--- src/rtl/pattern_pkg.sv ---
// ---------------------------------------------------------------------------
// pattern_pkg
//
// Shared definitions for the serial 1-0-0-1-0 pattern detector.
// Holds the 6-bit state type and the one-hot state codes that the
// pattern module uses as its parameter defaults.
//
// Contents:
//   state_t        6-bit one-hot state vector type
//   PAT_S_R        idle / nothing matched
//   PAT_S_1        "1" matched
//   PAT_S_10       "10" matched
//   PAT_S_100      "100" matched
//   PAT_S_1001     "1001" matched
//   PAT_S_10010    full pattern "10010" detected
// ---------------------------------------------------------------------------
package pattern_pkg;

    typedef logic [5:0] state_t;

    localparam state_t PAT_S_R     = 6'b000001;
    localparam state_t PAT_S_1     = 6'b000010;
    localparam state_t PAT_S_10    = 6'b000100;
    localparam state_t PAT_S_100   = 6'b001000;
    localparam state_t PAT_S_1001  = 6'b010000;
    localparam state_t PAT_S_10010 = 6'b100000;

endpackage

--- src/rtl/pattern.sv ---
// ---------------------------------------------------------------------------
// pattern
//
// Moore FSM that watches a serial bit stream and flags the pattern
// 1-0-0-1-0 (first bit earliest).  One bit is consumed on every rising
// clock edge where valid is high; while valid is low the state holds and
// the data bit is ignored.  The state register is one-hot; any value that
// is not one of the six legal codes falls back to idle on the next edge.
//
// Configuration macro:
//   PATTERN_OVERLAP_EN  when defined, the tail "10" of a detected pattern
//                       is reused so "10010010" reports two hits; when
//                       undefined, detection is non-overlapping and five
//                       fresh bits are needed after every hit.
//
// Ports:
//   clk    in   1  rising-edge clock
//   rst    in   1  synchronous, active-high reset (to idle, out=0)
//   in     in   1  serial data bit, sampled only when valid=1
//   valid  in   1  qualifies in
//   out    out  1  high exactly while the FSM sits in the detected state
// ---------------------------------------------------------------------------
module pattern
    import pattern_pkg::*;
#(
    parameter state_t S_R     = PAT_S_R,
    parameter state_t S_1     = PAT_S_1,
    parameter state_t S_10    = PAT_S_10,
    parameter state_t S_100   = PAT_S_100,
    parameter state_t S_1001  = PAT_S_1001,
    parameter state_t S_10010 = PAT_S_10010
)
(
    input  logic clk,
    input  logic rst,
    input  logic in,
    input  logic valid,
    output logic out
);

    state_t state;
    state_t nextState;

    // State register.  Reset wins over everything else so a partial match
    // in progress is thrown away.
    always_ff @(posedge clk) begin
        if (rst) begin
            state <= S_R;
        end else begin
            state <= nextState;
        end
    end

    // Next-state logic.  Each legal state either holds (valid low) or
    // follows the pattern-matching transition for the incoming bit, falling
    // back to the longest prefix of 10010 that is still a suffix of what has
    // been seen.  Anything that is not a legal one-hot code lands in the
    // default branch and recovers to idle regardless of valid.
    always_comb begin
        nextState = S_R;
        case (state)
            S_R:     nextState = valid ? (in ? S_1    : S_R)    : state;
            S_1:     nextState = valid ? (in ? S_1    : S_10)   : state;
            S_10:    nextState = valid ? (in ? S_1    : S_100)  : state;
            S_100:   nextState = valid ? (in ? S_1001 : S_R)    : state;
            S_1001:  nextState = valid ? (in ? S_1    : S_10010) : state;
`ifdef PATTERN_OVERLAP_EN
            // The trailing "10" of a hit is kept, so a following 0 already
            // gives "100".
            S_10010: nextState = valid ? (in ? S_1    : S_100)  : state;
`else
            // A hit consumes all five bits; matching restarts from scratch.
            S_10010: nextState = valid ? (in ? S_1    : S_R)    : state;
`endif
            default: nextState = S_R;
        endcase
    end

    // Moore output: a pure decode of the state register, so there is no
    // path from in or valid to out.
    assign out = (state == S_10010);

endmodule

--- config.mk ---
export PLATFORM = ihp-sg13g2
export DESIGN_NAME = pattern
export DESIGN_NICKNAME = d
export VERILOG_FILES = /design/src/rtl/pattern_pkg.sv /design/src/rtl/pattern.sv
export SDC_FILE = /design/constraint.sdc
export NUM_CORES = 1
export LEC_CHECK = 0
export BUFFER_PORTS_ARGS = -buffer_cell sg13g2_buf_2
export CORE_AREA = 18 18 81 84
export DETAILED_ROUTE_END_ITERATION = 6
export DIE_AREA = 0 0 99 102
export GPL_TIMING_DRIVEN = 0
export PLACE_DENSITY = 0.39
export SLEW_MARGIN = 10
export SYNTH_ARGS = -nofsm -noshare
export SYNTH_HDL_FRONTEND = slang
export SYNTH_SLANG_ARGS = --single-unit
--- constraint.sdc ---
create_clock -name clk -period 1 [get_ports clk]
set_input_delay 0.05 -clock clk [delete_from_list [all_inputs] [get_ports clk]]
set_output_delay 0.05 -clock clk [all_outputs]
set_load 0.01 [all_outputs]
==> flow_summary.json, run 1 <==
{
  "status": "complete, no violations",
  "regMostFlops": "state",
  "dr.pass1.iters": 4,
  "antenna_found_initial": 0,
  "power.switching_mw": 0.0968,
  "postSynthCellCount": 56,
  "die_width_um": 99,
  "fp-row-count": 17,
  "routedWlPerCell_um": 19.7,
  "diodes": 0,
  "final_util": 0.224,
  "fin_crit_sh": 0.916,
  "path_class": "flip-flop to flip-flop",
  "cts_tree": "built",
  "min_to": "state[5]",
  "syn-cell-area_um2": 771,
  "dpl.hpwl_mm": 1.04,
  "dieHeight_um": 102,
  "max_freq_mhz": 1090,
  "gr-usage-metal3": 0.0312,
  "dp.cells": 65,
  "viasPerCell": 5.68,
  "fin_ws_ns": 0.0842,
  "drc_errors": 0,
  "finalClockSkew_ns": 0.00262,
  "synth-seq-cells": 6,
  "grt_max_degree": 8,
  "timing.rr.start": "state[2]",
  "ctsHoldBuffers": 0,
  "finalHoldViolCount": 0,
  "largest_register_ffs": 6,
  "endpoint_kind": "flip-flop",
  "cp_max_fo": 7,
  "tightest_slew_ns": 0.161,
  "clock_tree.buffer_depth": 2,
  "internal-power_mw": 0.411,
  "cellPowerDensity_mw_per_mm2": 564,
  "grt_first_pass_wirelength_mm": 2.45,
  "wl_mm": 1.40,
  "overflow": 0,
  "use_metal2": 0.0635,
  "min_from": "rst",
  "ys_types": 21,
  "setup_viol": 0,
  "required_ns": 1.04,
  "root_buffer": "buf_2",
  "ios": 5,
  "nNetsFinal": 77,
  "postSynthAreaPerCell_um2": 13.8,
  "combinationalPowerShare": 0.112,
  "fin_cells": 71,
  "finalMaxSlewViolations": 0,
  "reg2reg_depth": 5,
  "io_buffers": 4,
  "synthFlopType": "dfrbpq_1",
  "fin_crit_ns": 0.916,
  "hp-class": "primary input to flip-flop",
  "leakage_nw": 195,
  "ys_seq_area_frac": 0.381,
  "coreArea_mm2": 0.00401,
  "tap_cells": 0,
  "relSlewSlack": 0.936,
  "grt_pass1_vias": 436,
  "max-vdd-ir-drop_uv": 2610,
  "rrSetupSlack_ns": 0.08,
  "clock_sinks": 6,
  "seqPwrFrac": 0.657,
  "pwr-share-clk": 0.231,
  "switching_share": 0.191,
  "cap_viol_max_count": 0,
  "arrival_ns": 0.95,
  "cts_made_buffers": 3,
  "clock_latency_ns": 0.15,
  "syn2layout_area_growth_pct": 16.7,
  "drv_fanout": 0,
  "die_area_mm2": 0.0101,
  "clk_pin_slew_ns": 0.04,
  "vias": 403,
  "gp_congestion": 0.451,
  "antenna_left": 0,
  "layout-drive-gt1-share": 0.211,
  "grt.busiest_layer": "Metal2",
  "yosysWarningCount": 1,
  "reg_top3": "state x6",
  "min_delay_path_depth": 2,
  "start_util": 0.192,
  "gr-usage-metal4": 0,
  "dp_slack_ns": 0.0496,
  "track_usage": 0.0228,
  "reg2reg_to": "state[2]",
  "cts_max_level": 1,
  "drtIter0Drc": 60,
  "start_kind": "flip-flop"
}
[cells by family (layout without fill, tap and decap cells)]
group                     Yosys count  count (layout)  share of synthesized area
AOI/OAI and AO/OA                   7               7                     0.0894
buffers and inverters               2              12                     0.0141
xor gates and xnor gates            1               1                     0.0188
DFF                                 6               6                      0.381
other                               1               6                    0.00941
and+or+nand+nor                    38              38                      0.464
muxes                               1               1                     0.0235
[power by group through the flow]
stage                     combinational (mW)  sequential (mW)  clock, mW
after global routing                  0.0637            0.334      0.134
after CTS                             0.0520            0.333      0.124
after floorplan                       0.0365            0.336          0
final                                 0.0570            0.333      0.117
after global placement                0.0537            0.337          0
after detailed placement              0.0519            0.337          0
[repair_timing]
item,in CTS,in global routing
setup endpoints to repair,0,4
gates resized for setup,0,3
setup buffers,0,3
[through the flow]
step | hold WS [ns] | power [mW] | TNS, ns | instance area, µm²
6_report | 0.0806 | 0.508 | 0 | 900
5_1_grt | 0.0767 | 0.532 | -0.00384 | 900
4_1_cts | 0.0741 | 0.508 | 0 | 871
3_5_place_dp | 0.235 | 0.389 | 0 | 844
3_3_place_gp | 0.241 | 0.391 | 0 | 844
2_1_floorplan | 0.106 | 0.372 | 0 | 807
[worst max path at each step]
| stage | startpoint | depth (start not counted) | end | slack, ns |
|---|---|---|---|---|
| floorplan | state[1] | 5 | state[2] | 0.14 |
| global placement | state[3] | 5 | state[3] | 0.04 |
| detailed placement | state[4] | 5 | state[3] | 0.05 |
| CTS | state[1] | 5 | state[3] | 0.04 |
| global route | state[4] | 5 | state[3] | -0.003 |
| finish | state[2] | 5 | state[2] | 0.08 |
[area by class of cell]
cell class,instances,area [µm²]
Inverter,2,10.9
Clock buffer,3,27.2
Timing Repair Buffer,7,58.1
Fill cell,294,3110
Multi-Input combinational cell,47,463
Tie cell,6,43.5
Sequential cell,6,298
[synthesized netlist by cell type (all sizes together), types with 2 or more instances]
cell,instances,area (µm²)
nand2,3,21.8
and2,2,18.1
nand3,5,45.4
nor2,9,76.2
a21oi,5,45.4
nor2b,7,67.1
nand2b,2,18.1
dfrbpq,6,294
inv,2,10.9
nor4,2,32.7
nor3,4,36.3
nand4,3,32.7
[placed cells by master (no fill, tap or decap), drive strengths merged]
cell,Yosys,final
a21oi,5,5
a221oi,1,1
nand4,3,3
nor4,2,2
buf,0,10
nand2b,2,2
nand2,3,3
xor2,1,1
or2,1,1
inv,2,2
nor2b,7,7
mux2,1,1
nor2,9,9
and2,2,2
nand3,5,5
nor3,4,4
tiehi,1,6
o21ai,1,1
dfrbpq,6,6
[routing by layer]
metal   share of wire  vias up  routed length [µm]
Metal5              0        -                   0
Metal4          0.019        0                  26
Metal3           0.37        4                 525
Metal2           0.61      175                 849
Metal1              -      224                   -
[critical path, stage by stage (launching register included)]
cell	delay [ns]
dfrbpq_2	0.21
nor2_2	0.13
and2_1	0.12
a221oi_1	0.04
nor4_2	0.12
mux2_1	0.18
Power figures use the tool's default switching activity.
==> run 2, diff against run 1 <==
--- a/config.mk
+++ b/config.mk
@@ -10,7 +10,7 @@
 export DETAILED_ROUTE_END_ITERATION = 6
 export DIE_AREA = 0 0 99 102
 export GPL_TIMING_DRIVEN = 0
-export PLACE_DENSITY = 0.39
+export SKIP_LAST_GASP = 1
 export SLEW_MARGIN = 10
 export SYNTH_ARGS = -nofsm -noshare
 export SYNTH_HDL_FRONTEND = slang
==> flow_summary.json, run 2 (synthesis results as in run 1) <==
{
  "clock_latency_ns": 0.14,
  "leakage_nw": 194,
  "dr.pass1.iters": 4,
  "tap_cells": 0,
  "syn2layout_area_growth_pct": 18.6,
  "max_freq_mhz": 1040,
  "cap_viol_max_count": 0,
  "fin_crit_sh": 0.958,
  "fp-row-count": 17,
  "io_buffers": 4,
  "status": "complete, no violations",
  "wl_mm": 1.25,
  "root_buffer": "buf_2",
  "ios": 5,
  "finalMaxSlewViolations": 0,
  "fin_crit_ns": 0.958,
  "viasPerCell": 5.45,
  "clock_sinks": 6,
  "ctsHoldBuffers": 0,
  "clk_pin_slew_ns": 0.04,
  "num-fill-cells": 292,
  "dpl.hpwl_mm": 1.01,
  "start_util": 0.192,
  "seqCellArea_um2": 296,
  "diodes": 0,
  "dp.cells": 65,
  "cts_max_level": 1,
  "die_width_um": 99,
  "finalHoldViolCount": 0,
  "endpoint_kind": "flip-flop",
  "path_delay_family": "simple AND/OR/NAND/NOR gates",
  "largest_register_ffs": 6,
  "cpPeakStageDelay_ns": 0.22,
  "clock_tree.buffer_depth": 2,
  "regMostFlops": "state",
  "multiInputGateArea_um2": 463,
  "cp_num_buf_inv": 0,
  "die_area_mm2": 0.0101,
  "wl_metal3_um": 470,
  "total_power_mw": 0.503,
  "grt_pass1_vias": 396,
  "nNetsFinal": 77,
  "arrival_ns": 0.98,
  "grt_first_pass_wirelength_mm": 2.17,
  "cellPowerDensity_mw_per_mm2": 550,
  "mostFrequentLayoutCells": "buf_2 (7), nor2_1 (6), tiehi (6)",
  "hp-class": "primary input to flip-flop",
  "reg_top3": "state x6",
  "drv_fanout": 0,
  "cts_tree": "built",
  "overflow": 0,
  "drt-metal2-wl_um": 765,
  "start_kind": "flip-flop",
  "layout-drive-gt1-share": 0.211,
  "rsz0062_at_grt": "true",
  "grt_max_degree": 8,
  "dieHeight_um": 102,
  "setup_viol": 0,
  "drc_errors": 0,
  "cp_max_fo": 5,
  "tightest_slew_ns": 0.178,
  "required_ns": 1.02,
  "final_util": 0.228,
  "antenna_left": 0,
  "coreArea_mm2": 0.00401,
  "gp_congestion": 0.458,
  "layout_commonest_cell": "buf_2",
  "antenna_found_initial": 0,
  "track_usage": 0.0192,
  "cp_cell_sequence": "nor2_2 -> and2_1 -> a221oi_1 -> nor4_2 -> mux2_1",
  "cts_made_buffers": 3,
  "relSlewSlack": 0.929,
  "routedWlPerCell_um": 17.6,
  "path_class": "flip-flop to flip-flop",
  "max-vdd-ir-drop_uv": 2020,
  "drtIter0Drc": 14,
  "vias": 387,
  "wl_metal4_um": 13,
  "slowest_stage": "dfrbpq_1",
  "finalClockSkew_ns": 0.00178,
  "fin_cells": 71
}
[run 2: changes by cell type in the layout (fill, tap and decap cells not counted)]
cell / delta
buf_1: -1
buf_8: +1
dfrbpq_1: +1
dfrbpq_2: -1
[run 2: worst paths after layout]
check / startpoint / endpoint / slack (ns) / cells past startpoint
setup / recovery: state[2] / state[2] / 0.04 / 5
hold / removal: rst / state[5] / 0.09 / 2
hold reg to reg: state[1] / state[1] / 0.41 / 3
setup reg to reg: state[2] / state[2] / 0.04 / 5
[run 2: area by class of cell]
cell class,instances,area share
timing repair buffer,7,0.0813
sequential,6,0.323
inverter,2,0.0119
tie,6,0.0476
multi-input combinational,47,0.506
clock buffer,3,0.0298
[run 2: timing repair]
action / in CTS / in global routing
resized for setup: 0 / 2
endpoints found under the setup margin: 0 / 2
setup buffers: 0 / 3
endpoints found under the hold margin: 0 / 0
[run 2: where the power goes]
group	internal [mW]	switching (mW)
registers	0.329	0.00501
logic	0.0279	0.0331
clock network	0.0588	0.0489
[run 2: metrics by stage]
step | area [µm²] | TNS, ns | hold WS, ns | worst slack [ns]
2_1_floorplan | 807 | 0 | 0.106 | 0.136
3_3_place_gp | 844 | 0 | 0.227 | 0.0741
3_5_place_dp | 844 | 0 | 0.233 | 0.0433
4_1_cts | 871 | 0 | 0.0837 | 0.0355
5_1_grt | 914 | -0.0388 | 0.0902 | -0.0337
6_report | 914 | 0 | 0.0867 | 0.0425
[run 2: per-layer routing]
metal / part of all wire / global-route usage
Metal2: 0.61 / 0.0517
Metal3: 0.38 / 0.0275
Metal4: 0.010 / 0
Metal5: 0 / 0
[run 2: worst register-to-register path, stage by stage (launching register included)]
cell and delay [ns]:
dfrbpq_1 0.22, nor2_2 0.12, and2_1 0.11, a221oi_1 0.05
nor4_2 0.15, mux2_1 0.18
==> run 3, diff against run 2 <==
--- a/config.mk
+++ b/config.mk
@@ -7,6 +7,7 @@
 export LEC_CHECK = 0
 export BUFFER_PORTS_ARGS = -buffer_cell sg13g2_buf_2
 export CORE_AREA = 18 18 81 84
+export CTS_BUF_LIST = sg13g2_buf_8
 export DETAILED_ROUTE_END_ITERATION = 6
 export DIE_AREA = 0 0 99 102
 export GPL_TIMING_DRIVEN = 0
==> constraint.sdc (replaced) <==
create_clock -name clk -period 1.1 [get_ports clk]
set_input_delay 0.055 -clock clk [delete_from_list [all_inputs] [get_ports clk]]
set_output_delay 0.055 -clock clk [all_outputs]
set_load 0.01 [all_outputs]
==> flow_summary.json, run 3 (synthesis results as in run 1) <==
{
  "gr-usage-metal4": 0,
  "cp_max_fo": 7,
  "cpPeakStageDelay_ns": 0.22,
  "max_freq_mhz": 1050,
  "placedInstanceArea_um2": 844,
  "grt_pass1_vias": 399,
  "slowest_stage": "dfrbpq_1",
  "tap_cells": 0,
  "drc_errors": 0,
  "hold_ws_ns": 0.114,
  "gp_congestion": 0.458,
  "grt_first_pass_wirelength_mm": 2.16,
  "fin_crit_sh": 0.868,
  "dp_slack_ns": 0.143,
  "cellPowerDensity_mw_per_mm2": 670,
  "timing.rr.start": "state[1]",
  "coreArea_mm2": 0.00401,
  "clock_tree.buffer_depth": 2,
  "dpl.hpwl_mm": 1.01,
  "clock_latency_ns": 0.12,
  "vias": 383,
  "cts_max_level": 1,
  "cp_num_buf_inv": 0,
  "drtIter0Drc": 14,
  "routedWlPerCell_um": 17.9,
  "min_from": "rst",
  "max-vdd-ir-drop_uv": 3810,
  "clock_sinks": 6,
  "reg_top3": "state x6",
  "nNetsFinal": 74,
  "fp-row-count": 17,
  "viasPerCell": 5.63,
  "cap_viol_max_count": 0,
  "ios": 5,
  "grt.busiest_layer": "Metal2",
  "min_delay_path_depth": 2,
  "required_ns": 1.10,
  "rsz0062_at_grt": "false",
  "gr-usage-metal3": 0.0286,
  "fin_crit_ns": 0.955,
  "finalHoldViolCount": 0,
  "cts_setup_buffers": 0,
  "path_delay_family": "simple AND/OR/NAND/NOR gates",
  "die_width_um": 99,
  "rrSetupSlack_ns": 0.14,
  "clk_pin_slew_ns": 0.02,
  "cts_tree": "built",
  "syn2layout_area_growth_pct": 18.6,
  "leakage_nw": 194,
  "finalClockSkew_ns": 0.000565,
  "drv_fanout": 0,
  "cp_cell_sequence": "nor2_2 -> and2_1 -> a221oi_1 -> nor4_2 -> mux2_1",
  "track_usage": 0.0195,
  "start_util": 0.192,
  "final_util": 0.228,
  "root_buffer": "buf_8",
  "status": "complete, no violations",
  "diodes": 0,
  "dieHeight_um": 102,
  "path_class": "flip-flop to flip-flop",
  "start_kind": "flip-flop",
  "ctsHoldBuffers": 0,
  "endpoint_kind": "flip-flop",
  "antenna_found_initial": 0,
  "num-fill-cells": 292,
  "fin_setup_tns_ns": 0,
  "finalMaxSlewViolations": 0,
  "use_metal2": 0.0517,
  "regMostFlops": "state",
  "reg2reg_to": "state[2]",
  "relSlewSlack": 0.920,
  "layout-drive-gt1-share": 0.176,
  "wl_mm": 1.22,
  "die_area_mm2": 0.0101,
  "multiInputGateArea_um2": 459,
  "hp-class": "primary input to flip-flop",
  "seqCellArea_um2": 294,
  "final_area_um2": 914,
  "largest_register_ffs": 6,
  "min_to": "state[5]",
  "setup_viol": 0,
  "cts_resized": 0,
  "mostFrequentLayoutCells": "nor2_1 (6), nor2b_1 (6), dfrbpq_1 (6), tiehi (6)",
  "grt_max_degree": 8,
  "fin_ws_ns": 0.145,
  "reg2reg_depth": 5,
  "arrival_ns": 0.96,
  "overflow": 0,
  "antenna_left": 0,
  "cts_made_buffers": 3,
  "io_buffers": 4,
  "dr.pass1.iters": 4,
  "tightest_slew_ns": 0.202
}
[run 3: cell types whose count changed in the layout (fill, tap and decap cells not counted), sizes merged]
cell,before,now
buf,10,7
[run 3: worst register-to-register path, delay by kind of cell (launching register included)]
family             cells  stage delay (ns)
AOI/OAI and AO/OA      1             0.05
muxes                  1             0.18
DFF                    1             0.22
and+or+nand+nor        3             0.38
[run 3: through the flow]
step,instances,total power [mW]
after floorplan,61,0.338
after detailed placement,65,0.353
final,68,0.613
after global routing,68,0.636
after CTS,68,0.617
after global placement,65,0.352
[run 3: final cells by class]
| cell class | count | area share |
|---|---|---|
| Inverter | 2 | 0.0119 |
| Tie cell | 6 | 0.0476 |
| Timing Repair Buffer | 4 | 0.0397 |
| Sequential cell | 6 | 0.321 |
| Clock buffer | 3 | 0.0774 |
| Multi-Input combinational cell | 47 | 0.502 |
[run 3: worst max path at each step]
| stage | start | end | slack [ns] | depth (start not counted) |
|---|---|---|---|---|
| 2_1_floorplan | state[1] | state[2] | 0.24 | 5 |
| 6_report | state[1] | state[2] | 0.14 | 5 |
| 3_5_place_dp | state[1] | state[2] | 0.14 | 5 |
| 5_1_grt | state[1] | state[2] | 0.06 | 5 |
| 3_3_place_gp | state[1] | state[2] | 0.17 | 5 |
| 4_1_cts | state[1] | state[2] | 0.14 | 5 |
[run 3: per-layer routing]
layer / wire length (µm) / vias up
Metal5: 0 / -
Metal4: 21 / 0
Metal3: 455 / 3
Metal2: 742 / 160
Metal1: - / 220
[run 3: power breakdown]
part	internal, mW	switching, mW
clock network	0.200	0.0619
registers	0.300	0.00450
logic	0.0186	0.0285
total	0.518	0.0948
